==> src/rtl/code_decoder_if.sv <==
// -----------------------------------------------------------------------------
// code_decoder_if
// Request/response bundle between a requester and the code decoder.
//   start : request pulse, sampled by the decoder only while idle
//   mode  : 00 Gray, 01 excess-3, 10 pass-through, 11 reserved
//   din   : coded word, captured together with start
//   dout  : decoded binary word, held until the next completion
//   stop  : one-cycle completion pulse
//   busy  : conversion in progress (CONV or DONE)
//   err   : error flag of the last completed conversion
// The master modport belongs to the requester and the slave modport to the decoder.
// -----------------------------------------------------------------------------
interface code_decoder_if #(
   parameter int WIDTH = 4
);
   logic             start;
   logic [1:0]       mode;
   logic [WIDTH-1:0] din;
   logic [WIDTH-1:0] dout;
   logic             stop;
   logic             busy;
   logic             err;

   modport master (
      output start, mode, din,
      input  dout, stop, busy, err
   );

   modport slave (
      input  start, mode, din,
      output dout, stop, busy, err
   );
endinterface

==> src/rtl/code_decoder.sv <==
// -----------------------------------------------------------------------------
// code_decoder
// Recovers a binary value from a Gray, excess-3 or plain binary code word.
// The decoder uses a start/stop handshake. Gray words are decoded one bit per
// clock, starting at the MSB. The other modes finish in a single CONV cycle.
// Ports:
//   clk   : system clock, rising edge
//   rst_n : asynchronous active-low reset; aborts a running conversion
//   bus   : code_decoder_if slave modport (start/mode/din in,
//           dout/stop/busy/err out, all outputs registered)
// -----------------------------------------------------------------------------
module code_decoder #(
   parameter int WIDTH = 4
) (
   input  logic           clk,
   input  logic           rst_n,
   code_decoder_if.slave  bus
);

   localparam int CW = (WIDTH > 1) ? $clog2(WIDTH) : 1;

   typedef enum logic [1:0] {
      IDLE = 2'b00,
      CONV = 2'b01,
      DONE = 2'b10
   } state_t;

   state_t           state_r;
   logic [WIDTH-1:0] cin_r;
   logic [1:0]       cmode_r;
   logic [CW-1:0]    cnt_r;
   logic [WIDTH-1:0] acc_r;

   logic [WIDTH-1:0] acc_next;
   logic [WIDTH:0]   acc_ext;
   logic             e_next;
   logic             last_step;

   // The excess-3 digit range is 3..12. Values outside this range are not
   // valid BCD digits. The range check assumes WIDTH = 4.
   function automatic logic xs3_invalid(input logic [WIDTH-1:0] v);
      xs3_invalid = (v < WIDTH'(3)) || (v > WIDTH'(12));
   endfunction

   // Append a zero above the accumulator so that the MSB step is simply
   // 0 ^ cin[MSB]. The Gray recurrence then needs no special case.
   assign acc_ext = {1'b0, acc_r};

   // Compute the next accumulator value, the error flag and the last-step
   // flag for the current CONV cycle.
   always_comb begin
      acc_next  = acc_r;
      e_next    = 1'b0;
      last_step = 1'b1;
      case (cmode_r)
         2'b00: begin
            // Resolve only bit cnt_r in this cycle: acc[i] = acc[i+1] ^ cin[i].
            for (int i = 0; i < WIDTH; i++) begin
               if (int'(cnt_r) == i) begin
                  acc_next[i] = acc_ext[i+1] ^ cin_r[i];
               end else begin
                  acc_next[i] = acc_r[i];
               end
            end
            last_step = (cnt_r == {CW{1'b0}});
         end
         2'b01: begin
            // An out-of-range word still returns the raw difference on dout.
            acc_next = cin_r - WIDTH'(3);
            e_next   = xs3_invalid(cin_r);
         end
         2'b10: begin
            acc_next = cin_r;
            e_next   = 1'b0;
         end
         default: begin
            acc_next = {WIDTH{1'b0}};
            e_next   = 1'b1;
         end
      endcase
   end

   // Control FSM, capture registers, accumulator and all registered outputs.
   always_ff @(posedge clk or negedge rst_n) begin
      if (!rst_n) begin
         state_r  <= IDLE;
         cin_r    <= {WIDTH{1'b0}};
         cmode_r  <= 2'b00;
         cnt_r    <= {CW{1'b0}};
         acc_r    <= {WIDTH{1'b0}};
         bus.dout <= {WIDTH{1'b0}};
         bus.stop <= 1'b0;
         bus.busy <= 1'b0;
         bus.err  <= 1'b0;
      end else begin
         case (state_r)
            IDLE: begin
               bus.stop <= 1'b0;
               if (bus.start) begin
                  cin_r    <= bus.din;
                  cmode_r  <= bus.mode;
                  cnt_r    <= (bus.mode == 2'b00) ? CW'(WIDTH - 1) : {CW{1'b0}};
                  acc_r    <= {WIDTH{1'b0}};
                  bus.busy <= 1'b1;
                  state_r  <= CONV;
               end else begin
                  bus.busy <= 1'b0;
                  state_r  <= IDLE;
               end
            end
            CONV: begin
               acc_r <= acc_next;
               // On the final step, publish the result directly from acc_next.
               // This sets dout on the same edge that enters DONE.
               if (last_step) begin
                  bus.dout <= acc_next;
                  bus.err  <= e_next;
                  bus.stop <= 1'b1;
                  state_r  <= DONE;
               end else begin
                  cnt_r    <= cnt_r - CW'(1);
                  state_r  <= CONV;
               end
            end
            DONE: begin
               bus.stop <= 1'b0;
               bus.busy <= 1'b0;
               state_r  <= IDLE;
            end
            default: begin
               bus.stop <= 1'b0;
               bus.busy <= 1'b0;
               state_r  <= IDLE;
            end
         endcase
      end
   end

endmodule
==> src/flat_wrapper.sv <==
// flat-port wrapper written by rule: the top's interface ports become plain ports
module code_decoder_flat 
#(
   parameter int WIDTH = 4
)
  (clk, rst_n, bus_start, bus_mode, bus_din, bus_dout, bus_stop, bus_busy, bus_err);
  code_decoder_if #(.WIDTH(WIDTH)) bus_i ();
  input  logic clk;
  input  logic rst_n;
  input wire logic [$bits(bus_i.start)-1:0] bus_start;
  input wire logic [$bits(bus_i.mode)-1:0] bus_mode;
  input wire logic [$bits(bus_i.din)-1:0] bus_din;
  output wire logic [$bits(bus_i.dout)-1:0] bus_dout;
  output wire logic [$bits(bus_i.stop)-1:0] bus_stop;
  output wire logic [$bits(bus_i.busy)-1:0] bus_busy;
  output wire logic [$bits(bus_i.err)-1:0] bus_err;
  assign bus_i.start = bus_start;
  assign bus_i.mode = bus_mode;
  assign bus_i.din = bus_din;
  assign bus_dout = bus_i.dout;
  assign bus_stop = bus_i.stop;
  assign bus_busy = bus_i.busy;
  assign bus_err = bus_i.err;
  code_decoder #(.WIDTH(WIDTH)) u_core (.clk(clk), .rst_n(rst_n), .bus(bus_i));
endmodule
==> config.mk <==
export PLATFORM = asap7
export DESIGN_NAME = code_decoder_flat
export DESIGN_NICKNAME = d
export VERILOG_FILES = /design/src/rtl/code_decoder_if.sv /design/src/rtl/code_decoder.sv /design/src/flat_wrapper.sv
export SDC_FILE = /design/constraint.sdc
export NUM_CORES = 1
export LEC_CHECK = 0
export ABC_AREA = 1
export ABC_CLOCK_PERIOD_IN_PS = 399
export BUFFER_PORTS_ARGS = -buffer_cell BUFx4_ASAP7_75t_R
export CAP_MARGIN = 10
export CORE_MARGIN = 1
export CORE_UTILIZATION = 60
export CORNER = WC
export CTS_BUF_LIST = BUFx4_ASAP7_75t_R
export DETAILED_ROUTE_END_ITERATION = 6
export PLACE_DENSITY = 0.95
export SLEW_MARGIN = 10
export SYNTH_ARGS = -nofsm -noshare
export SYNTH_HDL_FRONTEND = slang
export SYNTH_SLANG_ARGS = --single-unit
==> constraint.sdc <==
# times in ps, capacitances in fF
create_clock -name clk -period 399 [get_ports clk]
set_input_delay 0 -clock clk [delete_from_list [all_inputs] [get_ports clk]]
set_output_delay 0 -clock clk [all_outputs]
set_load 0.5 [all_outputs]
==> results.toml, run 1 <==
[critical_path]
path_cells = "NAND2x2 > INVx4 > NAND2x2 > NAND2x2 > INVx3 > OAI21x1 > NAND2x1"
crit_top_cell = "NAND2x2"
slowest_delay_ps = 135
cp-end-kind = "register"
critPathBufInv = 2
critPathSlowestCell = "DFFASRHQNx1"
critPathKind = "reg2reg"
cp_max_fo = 6
cp.arrival_ps = 413
critPathTopFamily = "flip-flops"
cp-start-kind = "register"
critical_path_required_ps = 446

[grt]
overflow = 0
grt_util_all_layers_pct = 7.359
grt_pass1_vias = 1248
grt_pass1_wl_microns = 543
grt_max_degree = 22

[status]
status = "complete, no violations"

[sta]
finalMaxSlewViolations = 0
worstMarginPinSlew_ps = 135.4
tns_ps = 0
period_needed_ps = 365.2
timing.final.hold_violations = 0
slew_headroom_pct = 57.68
worst_slack_ps = 33.79
maxClockFrequency_mhz = 2738
fin_skew_ps = 4.383
setup_viol = 0
timing.final.crit_share_pct = 91.53
rsz0062_at_grt = "false"

[detailed_routing]
drt-initial-drc-count = 26
drcViolationCount = 0
final_antenna_net_count = 0
routedWlPerCell_microns = 1.359
num_vias = 1284
via_per_inst = 5.487
first_pass_iters = 2
finalWirelength_microns = 318

[yosys]
ys_ff_latch = 21
netlist_area_sq_um = 18.72
synth-seq-area-share_pct = 42.52
synth.distinct_cells = 20
ys.warnings.count = 1
syn_inst = 142
syn_area_per_cell_sq_um = 0.1318

[floorplan]
num_rows = 20
coreArea_sq_um = 29.74
die_w_microns = 7.585
die_area_sq_um = 57.53
start_util_pct = 62.94
boundaryPins = 16
die_h_microns = 7.585

[pwr]
powerDensity_nw_per_um2 = 13150
leakage_uw = 0.2116
p_total_uw = 309.9
max-vdd-ir-drop_uv = 8123

[cts]
clkTransAtPathRegs_ps = 34
htree_num_levels = 1
cts_buffers = 3
cts_max_path_buffers = 2
clock_latency_ps = 75
clock_sinks = 21
post_cts_resized = 0
cts_root_buffer = "BUFx4"
cts_tree = "done"

[cells_and_area]
final_area_sq_um = 23.56
insertedDiodeCount = 0
final_cells = 234
final_common_cell = "INVx1"
layout_common_cells = "INVx1 (25), DFFASRHQNx1 (21), TIEHIx1 (21), NAND2x1 (19), BUFx4 (19)"
layout.nets = 204
drive_gt1_share_pct = 28.87
syn_to_final_growth_pct = 25.85

[placement]
dp_slack_ps = 38.97
io_buffers = 15
place_area_sq_um = 22.21
numPlacedInstances = 217
hpwl_microns = 250.1
place.gp.congestion = 0.4823

[min_path]
hp-class = "in2reg"

[job]
cap_violations = 0
what timing repair did:
action                    in CTS  in global routing
setup buffers                  0                  0
hold buffers                  13                  0
hold endpoints to repair      27                  0
Yosys cell counts:
cell,instances,area (sq um)
AO21x1,12,1.050
OR2x2,1,0.08748
OR3x1,2,0.1750
NAND2x2,5,0.7290
NAND3x1,1,0.1604
NOR2x1,14,1.225
XNOR2x2,2,0.3208
BUFx4f,2,0.2333
OAI21x1,16,1.866
INVx3,1,0.07290
OA21x2,3,0.3062
INVx4,1,0.08748
XOR2x2,1,0.1604
INVx2,1,0.05832
AND2x2,7,0.6124
TIEHIx1,1,0.04374
NAND2x1,19,1.662
DFFASRHQNx1,21,7.961
INVx1,25,1.094
AOI21x1,7,0.8165
per-layer routing:
layer | global-route usage, % | vias up | wire length [microns]
M1 | - | 518 | -
M2 | 15.13 | 697 | 114
M3 | 16.61 | 57 | 172
M4 | 1.711 | 12 | 23
M5 | 2.256 | 0 | 8
M6 | 0 | 0 | 0
M7 | 0 | - | 0
power breakdown:
part | internal, uW | switching [uW] | total, uW | leakage, uW
combinational | 78.8 | 104 | 183 | 0.158
clock | 14.1 | 14.2 | 28.3 | 0.00660
sequential | 77.3 | 21.3 | 98.6 | 0.0470
tightest hold or removal path, delay by kind of cell:
family,cells,cell delay (ps)
buf+inv,2,39
compound gates,2,55
simple gates,1,21
per-stage QoR:
step                hold slack, ps  utilization, %
detailed placement           19.33           74.66
global route                 15.90           79.22
global placement             18.48           74.66
CTS                          14.75           79.22
floorplan                   -28.25               -
finish                       15.13           79.22
flip-flops by register name, indices dropped and copies added, names as in the netlist:
| register | count |
|---|---|
| u_core.acc_r | 4 |
| u_core.bus.dout | 4 |
| u_core.cin_r | 4 |
| u_core.cmode_r | 2 |
| u_core.cnt_r | 2 |
| u_core.state_r | 2 |
| u_core.bus.busy | 1 |
| u_core.bus.err | 1 |
| u_core.bus.stop | 1 |
final cells by class:
cell class / count / area (sq um)
multi-input cells: 90 / 9.171
flip-flops and latches: 21 / 7.961
fillers: 136 / 6.182
repair buffers: 30 / 2.624
inverters: 28 / 1.312
well taps: 40 / 1.166
tie cells: 21 / 0.9185
clock buffers: 4 / 0.4082
kinds of logic (layout without fill, tap and decap cells):
family	count (synthesis)	count (layout)	share of synthesized area [%]
AND/OR/NAND/NOR	49	49	24.84
other	1	21	0.2336
XOR/XNOR	3	3	2.570
AO/OA/AOI/OAI	38	38	21.57
buffers and inverters	30	62	8.255
flip-flops	21	21	42.52
final timing paths:
kind / start / endpoint / slack (ps) / cells after the start
min in group asynchronous: rst_n / u_core.bus.dout[1] / 16 / 4
hold reg to reg: u_core.bus.err / u_core.bus.err / 85 / 1
max in group asynchronous: rst_n / u_core.cmode_r[0] / 348 / 4
setup / recovery: u_core.cmode_r[1] / u_core.bus.dout[2] / 34 / 7
hold / removal: bus_start / u_core.acc_r[0] / 15 / 5
setup reg to reg: u_core.cmode_r[1] / u_core.bus.dout[2] / 34 / 7
Power figures use the tool's default switching activity.
==> run 2: changes to the inputs <==
--- a/config.mk
+++ b/config.mk
@@ -9,8 +9,10 @@
 export ABC_CLOCK_PERIOD_IN_PS = 399
 export BUFFER_PORTS_ARGS = -buffer_cell BUFx4_ASAP7_75t_R
 export CAP_MARGIN = 10
+export CELL_PAD_IN_SITES_DETAIL_PLACEMENT = 1
+export CELL_PAD_IN_SITES_GLOBAL_PLACEMENT = 1
 export CORE_MARGIN = 1
-export CORE_UTILIZATION = 60
+export CORE_UTILIZATION = 48
 export CORNER = WC
 export CTS_BUF_LIST = BUFx4_ASAP7_75t_R
 export DETAILED_ROUTE_END_ITERATION = 6
==> run 2 against run 1 <==
The run now ends with hold timing unresolved. Sequential power is 0.9% higher. Worst hold slack got worse by 16 ps. Final area is 0.31% lower. Clock skew up 0.96 ps. First-iteration DRC count shrank 35%. Critical path depth stayed put. Global-route usage rose by 1.1 points. Clock-buffer cell count decreased by 1. Sequential share of layout area is 0.10 points higher. Maximum frequency grew 0.70%. Critical path type unchanged. Critical endpoint unchanged.
==> results.toml, run 2 (same netlist as run 1, synthesis figures left out) <==
[status]
status = "finished, violations left"
violations = "hold timing"

[cts]
cts_tree = "done"
clock_sinks = 21
cts_setup_buffers = 0
cts_root_buffer = "BUFx4"
cts_max_path_buffers = 2
post_cts_resized = 0
htree_num_levels = 1
cts_buffers = 3
clock_latency_ps = 75
clkTransAtPathRegs_ps = 38

[pwr]
powerDensity_nw_per_um2 = 13440
max-vdd-ir-drop_uv = 3494
leakage_uw = 0.2088

[cells_and_area]
layout_common_cells = "INVx1 (25), DFFASRHQNx1 (21), TIEHIx1 (21), NAND2x1 (19), BUFx4 (18)"
insertedDiodeCount = 0
final_common_cell = "INVx1"
layout.nets = 202
drive_gt1_share_pct = 28.13
syn_to_final_growth_pct = 25.47
largest_registers = "u_core.acc_r (4), u_core.bus.dout (4), u_core.cin_r (4)"

[detailed_routing]
first_pass_iters = 2
wl_m4_microns = 22
m3_length_microns = 243
drt-initial-drc-count = 17
wl_m2_microns = 159
num_vias = 1356
routedWlPerCell_microns = 1.847
final_antenna_net_count = 0
highest_layer = "M5"
drcViolationCount = 0
finalWirelength_microns = 436
via_per_inst = 5.746

[critical_path]
critPathKind = "reg2reg"
setup.worst_path.end = "u_core.bus.dout[2]"
cp-start-kind = "register"
r2r_slack_ps = 36
cp_max_fo = 6
cp.arrival_ps = 416
rr_startpoint = "u_core.cmode_r[1]"
startpoint = "u_core.cmode_r[1]"
cp-end-kind = "register"
ff2ff_path_depth = 7
critical_path_required_ps = 452
r2r_end = "u_core.bus.dout[2]"

[sta]
timing.final.crit_share_pct = 90.89
hold_ws_ps = -0.6838
fin_skew_ps = 5.339
maxClockFrequency_mhz = 2757
setup_viol = 0
timing.final.hold_violations = 1
worstMarginPinSlew_ps = 144.1
tns_ps = 0
rsz0062_at_grt = "false"
period_needed_ps = 362.7
slew_headroom_pct = 54.97
finalMaxSlewViolations = 0

[floorplan]
boundaryPins = 16
coreArea_sq_um = 36.89
die_area_sq_um = 67.98
start_util_pct = 50.75
die_w_microns = 8.245
num_rows = 22
die_h_microns = 8.245

[grt]
grt_max_degree = 22
grt_util_all_layers_pct = 8.490
overflow = 0
grt_pass1_vias = 1375
grt_pass1_wl_microns = 711

[placement]
place.gp.congestion = 0.4844
hpwl_microns = 303.7
io_buffers = 15

[job]
cap_violations = 0

[min_path]
hp-class = "in2reg"
hold_start = "bus_mode[0]"
## run 2: timing repair
item | in CTS | in global routing
endpoints found under the hold margin | 25 | 0
hold buffers | 11 | 0
endpoints found under the setup margin | 0 | 0
## run 2: worst max-delay path, cell delays in order (launching register included)
cell and delay (ps):
DFFASRHQNx1 135, NAND2x2 52, INVx4 24, NAND2x2 27
NAND2x2 31, INVx3 28, OAI21x1 22, NAND2x1 18
## run 2: layout make-up
class,count,area (sq um)
repair buffers,28,2.479
tie cells,21,0.9185
clock inverters,1,0.05832
inverters,28,1.312
flip-flops and latches,21,7.961
clock buffers,3,0.3062
well taps,44,1.283
multi-input cells,90,9.171
fillers,302,13.40
## run 2: through the flow
step | std cells | util [%] | setup slack [ps] | instance area (sq um) | total power [uW]
after CTS | 236 | 63.68 | 41.12 | 23.49 | 312.2
after global placement | 221 | 60.51 | 49.85 | 22.32 | 278.3
after global routing | 236 | 63.68 | 23.34 | 23.49 | 327.0
after detailed placement | 221 | 60.51 | 40.17 | 22.32 | 284.0
final | 236 | 63.68 | 36.33 | 23.49 | 315.6
after floorplan | 162 | - | 58.50 | 19.60 | 249.9
## run 2: how the worst min path moves through the flow
| stage | end | cells after the start | slack [ps] |
|---|---|---|---|
| 2_1_floorplan | u_core.acc_r[0] | 0 | -28 |
| 3_3_place_gp | u_core.bus.dout[0] | 1 | 19 |
| 3_5_place_dp | u_core.bus.dout[0] | 1 | 19 |
| 4_1_cts | u_core.cmode_r[0] | 4 | 1 |
| 5_1_grt | u_core.cmode_r[0] | 4 | 2 |
| 6_report | u_core.cmode_r[0] | 4 | -0.7 |
## run 2: metal layers
layer  global-route usage, %  up-vias
M1                         -      514
M7                         0        -
M5                     1.933        0
M2                     17.50      780
M6                         0        0
M3                     19.75       52
M4                     1.536       10
## run 2: power by group
part	leakage [uW]	switching, uW	internal (uW)	total [uW]
clock	0.00566	15.1	11.2	26.3
sequential	0.0470	22.3	77.2	99.5
combinational	0.156	111	78.7	190
total	0.209	148	167	316
==> run 3: changes to the inputs <==
--- a/config.mk
+++ b/config.mk
@@ -6,17 +6,17 @@
 export NUM_CORES = 1
 export LEC_CHECK = 0
 export ABC_AREA = 1
-export ABC_CLOCK_PERIOD_IN_PS = 399
+export ABC_CLOCK_PERIOD_IN_PS = 315
 export BUFFER_PORTS_ARGS = -buffer_cell BUFx4_ASAP7_75t_R
 export CAP_MARGIN = 10
 export CELL_PAD_IN_SITES_DETAIL_PLACEMENT = 1
 export CELL_PAD_IN_SITES_GLOBAL_PLACEMENT = 1
 export CORE_MARGIN = 1
-export CORE_UTILIZATION = 48
+export CORE_UTILIZATION = 43
 export CORNER = WC
 export CTS_BUF_LIST = BUFx4_ASAP7_75t_R
 export DETAILED_ROUTE_END_ITERATION = 6
-export PLACE_DENSITY = 0.95
+export PLACE_DENSITY = 0.91
 export SLEW_MARGIN = 10
 export SYNTH_ARGS = -nofsm -noshare
 export SYNTH_HDL_FRONTEND = slang
==> constraint.sdc (replaced) <==
# times in ps, capacitances in fF
create_clock -name clk -period 315 [get_ports clk]
set_input_delay 0 -clock clk [delete_from_list [all_inputs] [get_ports clk]]
set_output_delay 0 -clock clk [all_outputs]
set_load 0.5 [all_outputs]
==> run 3 against run 2 <==
The run ends with setup timing unresolved. Non-clock buffer count is 32 higher. Clock skew hardly changed. First-iteration DRC count is 88% lower. Sequential share of layout area is 4.4 points lower. Worst setup slack worse by 54 ps. Core utilization hardly changed. Critical path depth is 1 lower. Critical path type unchanged. Largest cell class unchanged. Highest routed layer unchanged.
==> results.toml, run 3 (same netlist as run 1, synthesis figures left out) <==
[floorplan]
die_area_sq_um = 73.93
start_util_pct = 44.22
coreArea_sq_um = 42.34
die_h_microns = 8.598
die_w_microns = 8.598
boundaryPins = 16
num_rows = 24

[critical_path]
crit_top_cell = "NAND2x2"
ff2ff_path_depth = 6
critPathSlowestCell = "DFFASRHQNx1"
critPathKind = "reg2reg"
path_cells = "NAND2x2 > INVx4 > NAND2x2 > NAND2x2 > BUFx3 > OAI21x1"
r2r_slack_ps = -18
critical_path_required_ps = 362
r2r_end = "u_core.bus.dout[0]"
cp.arrival_ps = 380
slowest_delay_ps = 125
cp_max_fo = 5
critPathTopFamily = "flip-flops"
cp-start-kind = "register"
critPathBufInv = 2
rr_startpoint = "u_core.cmode_r[1]"
cp-end-kind = "register"

[grt]
grt_max_degree = 22
grt_pass1_wl_microns = 751
overflow = 0
gr-usage-m4_pct = 1.481
grt_pass1_vias = 1590
busiest_layer = "M3"
gr-usage-m3_pct = 19.20
grt_util_all_layers_pct = 8.031
use_m2_pct = 14.80

[pwr]
max-vdd-ir-drop_uv = 3092
powerDensity_nw_per_um2 = 17490
leakage_uw = 0.2707

[cells_and_area]
num-fill-cells = 327
insertedDiodeCount = 0
multi_input_area_sq_um = 9.608
final_common_cell = "BUFx2"
layout.nets = 234
final_cells = 272
final_area_sq_um = 26.96
largest_registers = "u_core.acc_r (4), u_core.bus.dout (4), u_core.cin_r (4)"
regArea_sq_um = 7.961
syn_to_final_growth_pct = 44.00
layout_common_cells = "BUFx2 (33), DFFASRHQNx1 (21), TIEHIx1 (21), INVx1 (19)"
drive_gt1_share_pct = 43.30

[sta]
hold_ws_ps = 12.16
rsz0062_at_grt = "true"
worstMarginPinSlew_ps = 143.3
setup_viol = 11
slew_headroom_pct = 55.22
worst_slack_ps = -17.51
maxClockFrequency_mhz = 3007
finalMaxSlewViolations = 0
period_needed_ps = 332.5
timing.final.hold_violations = 0
timing.final.crit_share_pct = 105.6
fin_skew_ps = 5.311

[cts]
clock_latency_ps = 77
clock_sinks = 21
cts_root_buffer = "BUFx4"
cts_buffers = 3
clkTransAtPathRegs_ps = 37
cts_tree = "done"
cts_max_path_buffers = 2
htree_num_levels = 1

[detailed_routing]
final_antenna_net_count = 0
finalWirelength_microns = 461
drt-initial-drc-count = 2
first_pass_iters = 3
num_vias = 1476
routedWlPerCell_microns = 1.695
m3_length_microns = 271
via_per_inst = 5.426
wl_m4_microns = 20
drcViolationCount = 0
wl_m2_microns = 150

[min_path]
hp-class = "in2reg"
hold_start = "bus_start"
min_path_cells = 5
whs_endpoint = "u_core.acc_r[2]"

[status]
status = "finished, violations left"
violations = "setup timing"

[placement]
dp_slack_ps = -15.47
place_area_sq_um = 24.07
numPlacedInstances = 246
place.gp.congestion = 0.4790
hpwl_microns = 323.6
io_buffers = 15

[job]
cap_violations = 0
==> run 3: cell types whose count changed in the layout (fill, tap and decap cells not counted), moves of 4 or more <==
cell    before  now
AND2x2       7    3
AND2x4       0    4
INVx2        2    6
BUFx2       13   33
BUFx6f       0    5
INVx1       25   19
BUFx3        0    7
==> run 3: what timing repair did <==
action | 4_1_cts | 5_1_grt
endpoints found under the hold margin | 27 | 0
hold buffers | 13 | 0
endpoints found under the setup margin | 20 | 21
setup buffers | 9 | 0
resized for setup | 13 | 14
pin swaps | 5 | 8
==> run 3: how the worst max path moves through the flow <==
stage / startpoint / slack [ps] / to / depth (start not counted)
3_5_place_dp: u_core.cmode_r[1] / -15 / u_core.acc_r[2] / 6
6_report: u_core.cmode_r[1] / -18 / u_core.bus.dout[0] / 6
2_1_floorplan: u_core.cmode_r[0] / -25 / u_core.bus.dout[2] / 7
4_1_cts: u_core.cmode_r[1] / -11 / u_core.bus.dout[1] / 6
3_3_place_gp: u_core.state_r[1] / -4 / u_core.cnt_r[0] / 5
5_1_grt: u_core.cmode_r[1] / -24 / u_core.bus.dout[0] / 7
==> run 3: cell type report <==
cell class,instances,area share [%]
sequential,21,29.53
clock buffer,3,1.136
clock inverter,1,0.2163
tie,21,3.407
timing repair buffer,60,19.58
multi-input combinational,90,35.64
tap,48,5.192
inverter,28,5.300
==> run 3: power breakdown <==
part           total [uW]  internal, uW  switching, uW  leakage [uW]
clock network        33.5          14.2           19.3       0.00566
logic                 316           153            163         0.218
registers             122          97.8           24.6        0.0470
==> run 3: through the flow <==
| stage | total power (uW) | util (%) | TNS [ps] |
|---|---|---|---|
| floorplan | 316.5 | - | -81.34 |
| CTS | 453.9 | 62.26 | -64.73 |
| finish | 471.6 | 63.67 | -136.1 |
| global placement | 384.4 | 56.85 | -13.23 |
| detailed placement | 394.2 | 56.85 | -142.4 |
| global route | 490.1 | 63.67 | -252.1 |
==> run 3: per-layer routing <==
metal  vias up  share of wire (%)
M1         578                  -
M4          14                4.3
M3          63                 59
M2         821                 33
M6           0                  0
M7           -                  0
M5           0                3.9
==> run 3: tightest hold or removal path, stage by stage <==
cell and delay (ps):
BUFx4 27, INVx1 12, AO21x2 44, NAND2x1 18, NAND2x1 14
